[config.mk]
export PLATFORM = ihp-sg13g2
export DESIGN_NAME = ula_seq
export DESIGN_NICKNAME = d
export VERILOG_FILES = /design/src/rtl/ula_seq.sv
export SDC_FILE = /design/constraint.sdc
export NUM_CORES = 1
export LEC_CHECK = 0
export BUFFER_PORTS_ARGS = -buffer_cell sg13g2_buf_2
export CAP_MARGIN = 10
export CORE_ASPECT_RATIO = 1.5
export CORE_MARGIN = 24
export CORE_UTILIZATION = 65
export DETAILED_ROUTE_END_ITERATION = 16
export PLACE_DENSITY = 0.85
export REMOVE_ABC_BUFFERS = 1
export SYNTH_ARGS = -nofsm -noshare
export SYNTH_HDL_FRONTEND = slang
export SYNTH_SLANG_ARGS = --single-unit
[constraint.sdc]
create_clock -name clk -period 4.32 [get_ports clk]
set_clock_uncertainty 0.05 [all_clocks]
set_input_delay 0 -clock clk [delete_from_list [all_inputs] [get_ports clk]]
set_output_delay 0 -clock clk [all_outputs]
set_load 0.02 [all_outputs]
[src/rtl/ula_seq.sv]
// ula_seq: multicycle MIPS ALU, single-cycle ops plus iterative MULT/DIV into HI/LO
module ula_seq #(
    parameter int WIDTH   = 32,
    parameter int SHAMT_W = $clog2(WIDTH)
) (
    input  logic             clk,
    input  logic             rst_n,
    input  logic             start,
    input  logic [4:0]       OP,
    input  logic [WIDTH-1:0] in1,
    input  logic [WIDTH-1:0] in2,
    output logic [WIDTH-1:0] result,
    output logic             zero_flag,
    output logic             busy,
    output logic             done,
    output logic             div_by_zero
);
    typedef enum logic [1:0] {IDLE, ITER, FIX} state_t;

    localparam logic [4:0] OP_BNE  = 5'b01000;
    localparam logic [4:0] OP_MTHI = 5'b10110;
    localparam logic [4:0] OP_MTLO = 5'b10111;

    state_t             state_q;
    logic [WIDTH-1:0]   result_q, hi_q, lo_q, acc_q, qr_q, b_q;
    logic [SHAMT_W-1:0] cnt_q;
    logic               zf_q, busy_q, done_q, dz_q, div0_q, mul_q, neg_q, rneg_q;

    logic [WIDTH-1:0]   alu_d, acc_d, qr_d, hi_d, lo_d, a_mag, b_mag;
    logic [WIDTH:0]     sum, rsh, diff;
    logic [2*WIDTH-1:0] prod, prodf;
    logic [SHAMT_W-1:0] sh;
    logic               zf_d, iter_op, sa, sb, ge;

    // Single-cycle ALU result and operand preparation for the iterative ops
    always_comb begin
        sh = in1[SHAMT_W-1:0];
        case (OP)
            5'b00000:         alu_d = in1 & in2;
            5'b00001:         alu_d = in1 | in2;
            5'b00010:         alu_d = in1 + in2;
            5'b00011:         alu_d = in2 << sh;
            5'b00100:         alu_d = in2 >> sh;
            5'b00101:         alu_d = $signed(in2) >>> sh;
            5'b00110, OP_BNE: alu_d = in1 - in2;
            5'b00111:         alu_d = {{(WIDTH-1){1'b0}}, $signed(in1) < $signed(in2)};
            5'b01011:         alu_d = in1 ^ in2;
            5'b01100:         alu_d = ~(in1 | in2);
            5'b01111:         alu_d = {{(WIDTH-1){1'b0}}, in1 < in2};
            5'b10100:         alu_d = hi_q;
            5'b10101:         alu_d = lo_q;
            OP_MTHI, OP_MTLO: alu_d = result_q;
            default:          alu_d = '0;
        endcase
        zf_d    = (alu_d == '0) ^ (OP == OP_BNE);
        iter_op = OP[4:2] == 3'b100;
        sa      = ~OP[0] & in1[WIDTH-1];
        sb      = ~OP[0] & in2[WIDTH-1];
        a_mag   = sa ? -in1 : in1;
        b_mag   = sb ? -in2 : in2;
    end

    // One shift-add / restoring shift-subtract step and the final sign correction
    always_comb begin
        sum   = {1'b0, acc_q} + (qr_q[0] ? {1'b0, b_q} : '0);
        rsh   = {acc_q, qr_q[WIDTH-1]};
        diff  = rsh - {1'b0, b_q};
        ge    = ~diff[WIDTH];
        acc_d = mul_q ? sum[WIDTH:1] : (ge ? diff[WIDTH-1:0] : rsh[WIDTH-1:0]);
        qr_d  = mul_q ? {sum[0], qr_q[WIDTH-1:1]} : {qr_q[WIDTH-2:0], ge};
        prod  = {acc_q, qr_q};
        prodf = neg_q ? -prod : prod;
        hi_d  = mul_q ? prodf[2*WIDTH-1:WIDTH] : (rneg_q ? -acc_q : acc_q);
        lo_d  = mul_q ? prodf[WIDTH-1:0] : (div0_q ? '1 : (neg_q ? -qr_q : qr_q));
    end

    // Control FSM: accepts requests in IDLE, iterates MULT/DIV, registers all outputs
    always_ff @(posedge clk or negedge rst_n) begin
        if (!rst_n) begin
            state_q  <= IDLE;
            result_q <= '0;
            hi_q     <= '0;
            lo_q     <= '0;
            acc_q    <= '0;
            qr_q     <= '0;
            b_q      <= '0;
            cnt_q    <= '0;
            zf_q     <= 1'b0;
            busy_q   <= 1'b0;
            done_q   <= 1'b0;
            dz_q     <= 1'b0;
            div0_q   <= 1'b0;
            mul_q    <= 1'b0;
            neg_q    <= 1'b0;
            rneg_q   <= 1'b0;
        end else begin
            done_q <= 1'b0;
            dz_q   <= 1'b0;
            case (state_q)
                IDLE: begin
                    if (start && iter_op) begin
                        state_q <= ITER;
                        busy_q  <= 1'b1;
                        cnt_q   <= '0;
                        acc_q   <= '0;
                        qr_q    <= a_mag;
                        b_q     <= b_mag;
                        mul_q   <= ~OP[1];
                        neg_q   <= sa ^ sb;
                        rneg_q  <= sa;
                        div0_q  <= OP[1] & (in2 == '0);
                    end else if (start) begin
                        result_q <= alu_d;
                        zf_q     <= zf_d;
                        done_q   <= 1'b1;
                        if (OP == OP_MTHI) hi_q <= in1;
                        if (OP == OP_MTLO) lo_q <= in1;
                    end
                end
                ITER: begin
                    acc_q <= acc_d;
                    qr_q  <= qr_d;
                    cnt_q <= cnt_q + 1'b1;
                    if (&cnt_q) state_q <= FIX;
                end
                FIX: begin
                    hi_q    <= hi_d;
                    lo_q    <= lo_d;
                    busy_q  <= 1'b0;
                    done_q  <= 1'b1;
                    dz_q    <= div0_q;
                    zf_q    <= result_q == '0;
                    state_q <= IDLE;
                end
                default: state_q <= IDLE;
            endcase
        end
    end

    assign result      = result_q;
    assign zero_flag   = zf_q;
    assign busy        = busy_q;
    assign done        = done_q;
    assign div_by_zero = dz_q;
endmodule

==> run_results.csv, run 1 <==
group,metric,value,unit
outcome,status,"complete, no violations",
timing,period_share,83.2,%
setup_path,endpoint_kind,"register",
logic_synthesis,yosysTopAreaCell,"dfrbpq_1",
cts,numCtsBuffers,31,
setup_path,slowest_stage,"a221oi_1",
power,power_density,259,nW/um^2
timing,drv_fanout,0,
drt,routedWlPerCell,35.2,um
final_layout,multi_input_area,32600,um^2
logic_synthesis,yosys_warnings,1,
logic_synthesis,avgSynthCellArea,12.1,um^2
cts,cts_num_sinks,207,
global_routing,antenna_found_initial,0,
floorplanning,row_count,87,
timing,fmax,0.278,GHz
setup_path,critical_path_required,4.40,ns
final_layout,diodes,0,
drt,ant_nets,0,
setup_path,crit_family,"simple AND/OR/NAND/NOR gates",
floorplanning,start_util,65.9,%
drt,wl_metal4,29.4,mm
floorplanning,die_h,381,um
drt,drt_iter0_markers,3660,
timing,hold_viol_final,0,
drt,drc,0,
final_layout,stdcell_count,3999,
timing,fin_setup_tns,0,ns
floorplanning,coreArea,72800,um^2
floorplanning,die_x,270,um
logic_synthesis,ys_ff_latch,207,
final_layout,fin_nets,4070,
final_layout,drive_above_1_share,4.48,%
final_layout,n_fill_cell,3790,
drt,via_per_inst,7.79,
cts,cts_tree,"done",
placement,dp_cells,3961,
setup_path,worstPathMaxFanout,8,
setup_path,start_kind,"register",
setup_path,arrival,3.67,ns
power,ir_drop,6.44,mV
logic_synthesis,ys_seq_area_share,21.2,%
setup_path,crit_top_cell,"nor4_2",
job,max_cap_viol_count,0,
power,leakagePower,1730,nW
global_routing,grt_max_degree,9,
global_routing,grt_pass1_wl,207,mm
cts,ctsHoldBuffers,4,
worst_hold_path,hold_class,"input pin to register",
cts,cts_setup_buffers,0,
drt,routed_wl,141,mm
logic_synthesis,synth_top_area_share,21.2,%
logic_synthesis,synth_area,47900,um^2
timing,worstMarginPinSlew,0.837,ns
drt,first_pass_iters,6,
timing,finalSetupViolCount,0,
placement,numPortBuffers,107,
floorplanning,nWellTaps,0,
cts,htree_levels,2,
logic_synthesis,synthCells,3960,
cts,clk_latency,0.26,ns
setup_path,critPathBufInv,2,
floorplanning,ios,108,
drt,dr_total_vias,31137,
cts,clockRootBuffer,"buf_16",
placement,hpwl,115,mm
cts,clk_pin_slew,0.03,ns
placement,place.gp.congestion,0.685,
global_routing,track_usage,17.5,%
setup_path,critPathKind,"register to register",
setup_path,path_cells,"nor2b_2, nand2_1, a21o_1, a21oi_1, o21ai_1, a221oi_1, nor3_1, nor4_2, nor4_2, nor3_1, a21o_1, a21oi_1, nor4_2, buf_4, buf_1, nor2_1, xnor2_1, o21ai_1",
floorplanning,die-area,103000,um^2
global_routing,grt_pass1_vias,27644,
final_layout,seq_area,10100,um^2
global_routing,grt-ovfl-total,0,
cts,cts_resized,0,
setup_path,worst_path_largest_cell_delay,0.44,ns
cts,cts_max_path_buffers,3,
timing,rsz0062_at_grt,"no",
logic_synthesis,synth-main-ff-cell,"dfrbpq_1",
final_layout,syn_to_final_growth,2.49,%
drt,drt-metal2-wl,58.0,mm
drt,routed-wl-metal3,52.1,mm
timing,slew_viol_final,0,
logic_synthesis,synth_area_leaders,"dfrbpq_1 21%, o21ai_1 8.5%, mux2_1 7.2%",
logic_synthesis,synth_cell_types,38,
timing,max-slew-margin-rel,66.6,%
timing,period_minus_slack,3.60,ns
## Yosys cell counts, types with 50 or more instances
cell type  number
dfrbpq_1      207
a22oi_1       155
a21o_1         52
xnor2_1       196
o21ai_1       448
buf_2          98
nand2_1       460
nor2b_1        78
inv_1         100
nand4_1        51
mux2_1        190
and2_1         73
nand2b_1      108
nand3_1       119
a21oi_1       263
nor3_1        105
nor4_1         50
buf_1         416
nor2_1        380
a221oi_1       88
xor2_1         73
or2_1          51
## cells in the final DEF, fill, tap and decap left out, drive strengths merged, types with 9 or more instances in the layout
cell and count:
buf 589, nand2 461, o21ai 448, nor2 381, a21oi 266, dfrbpq 207
xnor2 196, mux2 190, a22oi 155, nand3 119, nand2b 113, nor3 111
inv 103, a221oi 88, nor2b 80, xor2 73, and2 73, nor4 63
a21o 52, nand4 51, or2 51, mux4 38, or3 25, and3 20
nand3b 17, or4 16, and4 9
## report_power, final
group          total, W  switching [W]  internal [W]
Clock           0.00173       0.000614       0.00111
Sequential      0.00451       0.000714       0.00379
Combinational   0.00648        0.00388       0.00260
Total            0.0127        0.00521       0.00750
## per-stage QoR
stage | hold WS (ns) | setup slack [ns] | cell area [um^2] | util [%] | total power [W]
floorplan | 0.0326 | 1.03 | 43300 | - | 0.00869
global placement | 0.193 | 0.741 | 47600 | 65.4 | 0.0107
detailed placement | 0.195 | 0.721 | 47600 | 65.4 | 0.0108
CTS | 0.0362 | 0.723 | 49100 | 67.5 | 0.0125
global route | 0.0332 | 0.302 | 49100 | 67.5 | 0.0135
finish | 0.0643 | 0.725 | 49100 | 67.5 | 0.0127
## worst min-delay path, delay by kind of cell
| family | cells | cell delay (ns) |
|---|---|---|
| AND/OR/NAND/NOR | 1 | 0.06 |
| buffers and inverters | 1 | 0.09 |
| AO/OA/AOI/OAI | 2 | 0.10 |
| XOR/XNOR | 1 | 0.09 |
## final timing paths
check,start,endpoint,slack (ns),cells after the start
setup reg to reg,b_q[0]$_DFFE_PN0P_,acc_q[9]$_DFFE_PN0P_,0.72,18
min in group asynchronous,rst_n,hi_q[27]$_DFFE_PN0P_,0.35,2
hold / removal,in1[12],qr_q[12]$_DFFE_PN0P_,0.06,5
setup / recovery,b_q[0]$_DFFE_PN0P_,acc_q[9]$_DFFE_PN0P_,0.72,18
max in group asynchronous,rst_n,hi_q[12]$_DFFE_PN0P_,2.73,7
hold reg to reg,b_q[19]$_DFFE_PN0P_,b_q[19]$_DFFE_PN0P_,0.24,2
## kinds of logic (layout without fill, tap and decap cells)
kind of cell | after synthesis | in the layout | synth area share (%)
AO/OA/AOI/OAI | 1009 | 1009 | 21.1
XOR/XNOR | 269 | 269 | 8.15
buffers and inverters | 657 | 696 | 10.8
flip-flops | 207 | 207 | 21.2
multiplexers | 228 | 228 | 10.2
AND/OR/NAND/NOR | 1590 | 1590 | 28.6
## final cells by class
type	count	area share [%]
multi-input combinational	3096	66.4
sequential	207	20.6
timing repair buffer	560	8.78
clock buffer	33	3.05
inverter	102	1.14
clock inverter	1	0.0111
## sequential cells by signal (all words and copies together), names as in the netlist, 2 cells and up
signal   cells
acc_q       32
b_q         32
hi_q        32
lo_q        32
qr_q        32
result      32
cnt_q        5
state_q      2
## routing by layer
layer	share of wire, %	global-route usage, %
Metal5	0.92	0.0336
Metal4	21	6.80
Metal3	37	22.8
Metal2	41	43.3
(Power assumes the default switching activity.)
==> inputs of run 2 (changes only) <==
clock period = 3.7 ns   (was 4.32 ns; I/O delays follow)
==> run 2 against run 1 <==
Compared with the run above: sequential power rose by 17%; register-to-register slack got worse by 0.55 ns; count of clock-buffer cells in the layout did not move; worst setup slack got worse by 0.55 ns; critical path depth fell by 3; core utilization rose by 0.32 points; fmax rose by 2.0%; wire length fell by 0.23%; final area rose by 0.47%; cell count rose by 0.70%; critical path type unchanged; highest routed layer unchanged.
==> run_results.csv, run 2 (synthesis results as in run 1) <==
group,metric,value,unit
placement,post_dp_cell_area,47800,um^2
drt,drc,0,
timing,finalSetupViolCount,0,
cts,cts_resized,0,
floorplanning,nWellTaps,0,
floorplanning,die_x,270,um
setup_path,setup.worst_path.start,"qr_q[1]$_DFFE_PN0P_",
worst_hold_path,hold_class,"input pin to register",
floorplanning,start_util,65.9,%
cts,clockRootBuffer,"buf_16",
final_layout,fin_util,67.8,%
cts,cts_max_path_buffers,3,
timing,fmax,0.284,GHz
setup_path,worstPathMaxFanout,6,
cts,clk_latency,0.26,ns
global_routing,grt-ovfl-total,0,
outcome,status,"complete, no violations",
final_layout,fin_nets,4098,
timing,period_minus_slack,3.52,ns
floorplanning,row_count,87,
worst_hold_path,holdCritStartpoint,"in1[15]",
cts,numCtsBuffers,31,
placement,place.gp.congestion,0.708,
job,max_cap_viol_count,0,
final_layout,drive_above_1_share,4.74,%
cts,clk_pin_slew,0.02,ns
final_layout,diodes,0,
timing,period_share,95.3,%
drt,ant_nets,0,
floorplanning,ios,108,
setup_path,slowest_stage,"or4_1",
global_routing,grt_pass1_wl,205,mm
cts,cts_tree,"done",
setup_path,reg2reg_from,"qr_q[1]$_DFFE_PN0P_",
setup_path,worst_path_largest_cell_delay,0.32,ns
setup_path,critical_path_required,3.77,ns
power,power_density,301,nW/um^2
drt,routedWlPerCell,34.9,um
global_routing,track_usage,17.3,%
power,power,0.0149,W
placement,numPortBuffers,107,
timing,hold_viol_final,0,
drt,first_pass_iters,5,
global_routing,grt_pass1_vias,27171,
drt,via_per_inst,7.78,
timing,slew_viol_final,0,
setup_path,start_kind,"register",
timing,worstMarginPinSlew,0.829,ns
floorplanning,die-area,103000,um^2
final_layout,syn_to_final_growth,2.97,%
setup_path,critPathKind,"register to register",
setup_path,crit_top_cell,"or4_1",
setup_path,path_cells,"or4_1, nor4_2, nand4_1, nand2b_2, or4_1, or4_1, nor3_2, nand3b_1, or4_1, nand3_1, nand2b_2, nand2b_1, o21ai_1, xnor2_1, a21oi_1",
final_layout,final_cell_mix,"460 x nand2_1, 460 x buf_1, 448 x o21ai_1",
global_routing,antenna_found_initial,0,
setup_path,arrival,3.60,ns
timing,max-slew-margin-rel,66.9,%
placement,hpwl,115,mm
final_layout,fin_area,49400,um^2
power,leakagePower,1720,nW
drt,drt_iter0_markers,4043,
floorplanning,coreArea,72800,um^2
timing,drv_fanout,0,
cts,htree_levels,2,
cts,cts_num_sinks,207,
setup_path,endpoint_kind,"register",
power,ir_drop,7.22,mV
drt,dr_total_vias,31321,
global_routing,grt_max_degree,9,
drt,routed_wl,140,mm
floorplanning,die_h,381,um
[run 2: changes by cell type in the layout (fill, tap and decap cells not counted), sizes merged]
cell and delta:
buf +29, dlygate4sd3 -1
[run 2: per-layer routing]
metal / vias up / wire length [um] / GRT usage, %
Metal1: 13944 / - / -
Metal2: 14151 / 59300 / 44.0
Metal3: 3038 / 51700 / 22.3
Metal4: 188 / 28200 / 5.99
Metal5: - / 1260 / 0.0437
[run 2: layout make-up]
cell class                      count  area, um^2
Clock buffer                       33        1500
Clock inverter                      1        5.44
Fill cell                        3781       23400
Inverter                          102         559
Multi-Input combinational cell   3096       32600
Sequential cell                   207       10100
Timing Repair Buffer              588        4540
[run 2: critical path: cells and delay by family (launching register included)]
family,cells,cell delay (ns)
simple gates,12,2.67
compound gates,2,0.29
flops,1,0.23
xor+xnor,1,0.14
[run 2: stage by stage]
| stage | cells | worst slack (ns) | hold slack, ns | setup TNS [ns] |
|---|---|---|---|---|
| after floorplan | 3405 | 0.406 | 0.0326 | 0 |
| after global placement | 3988 | 0.314 | 0.193 | 0 |
| after detailed placement | 3988 | 0.277 | 0.195 | 0 |
| after CTS | 4025 | 0.198 | 0.00792 | 0 |
| after global routing | 4027 | -0.000515 | 0.0337 | -0.000515 |
| final | 4027 | 0.175 | 0.0397 | 0 |
[run 2: power breakdown]
group	switching [W]	internal, W
clock network	0.000701	0.00130
logic	0.00452	0.00306
registers	0.000867	0.00443
total	0.00608	0.00879
[run 2: timing repair]
action	CTS	global route
endpoints found under the hold margin	3	0
hold buffers	3	0
setup buffers	0	2
setup endpoints to repair	0	2
[run 2: worst paths after layout]
path / to / slack [ns] / cells after the start
worst max-delay path: hi_q[27]$_DFFE_PN0P_ / 0.18 / 15
worst min-delay path: lo_q[15]$_DFFE_PN0P_ / 0.04 / 3
worst max register to register: hi_q[27]$_DFFE_PN0P_ / 0.18 / 15
worst min register to register: cnt_q[4]$_DFFE_PN0P_ / 0.25 / 2
max in group asynchronous: b_q[4]$_DFFE_PN0P_ / 2.09 / 7
min in group asynchronous: qr_q[22]$_DFFE_PN0P_ / 0.31 / 2
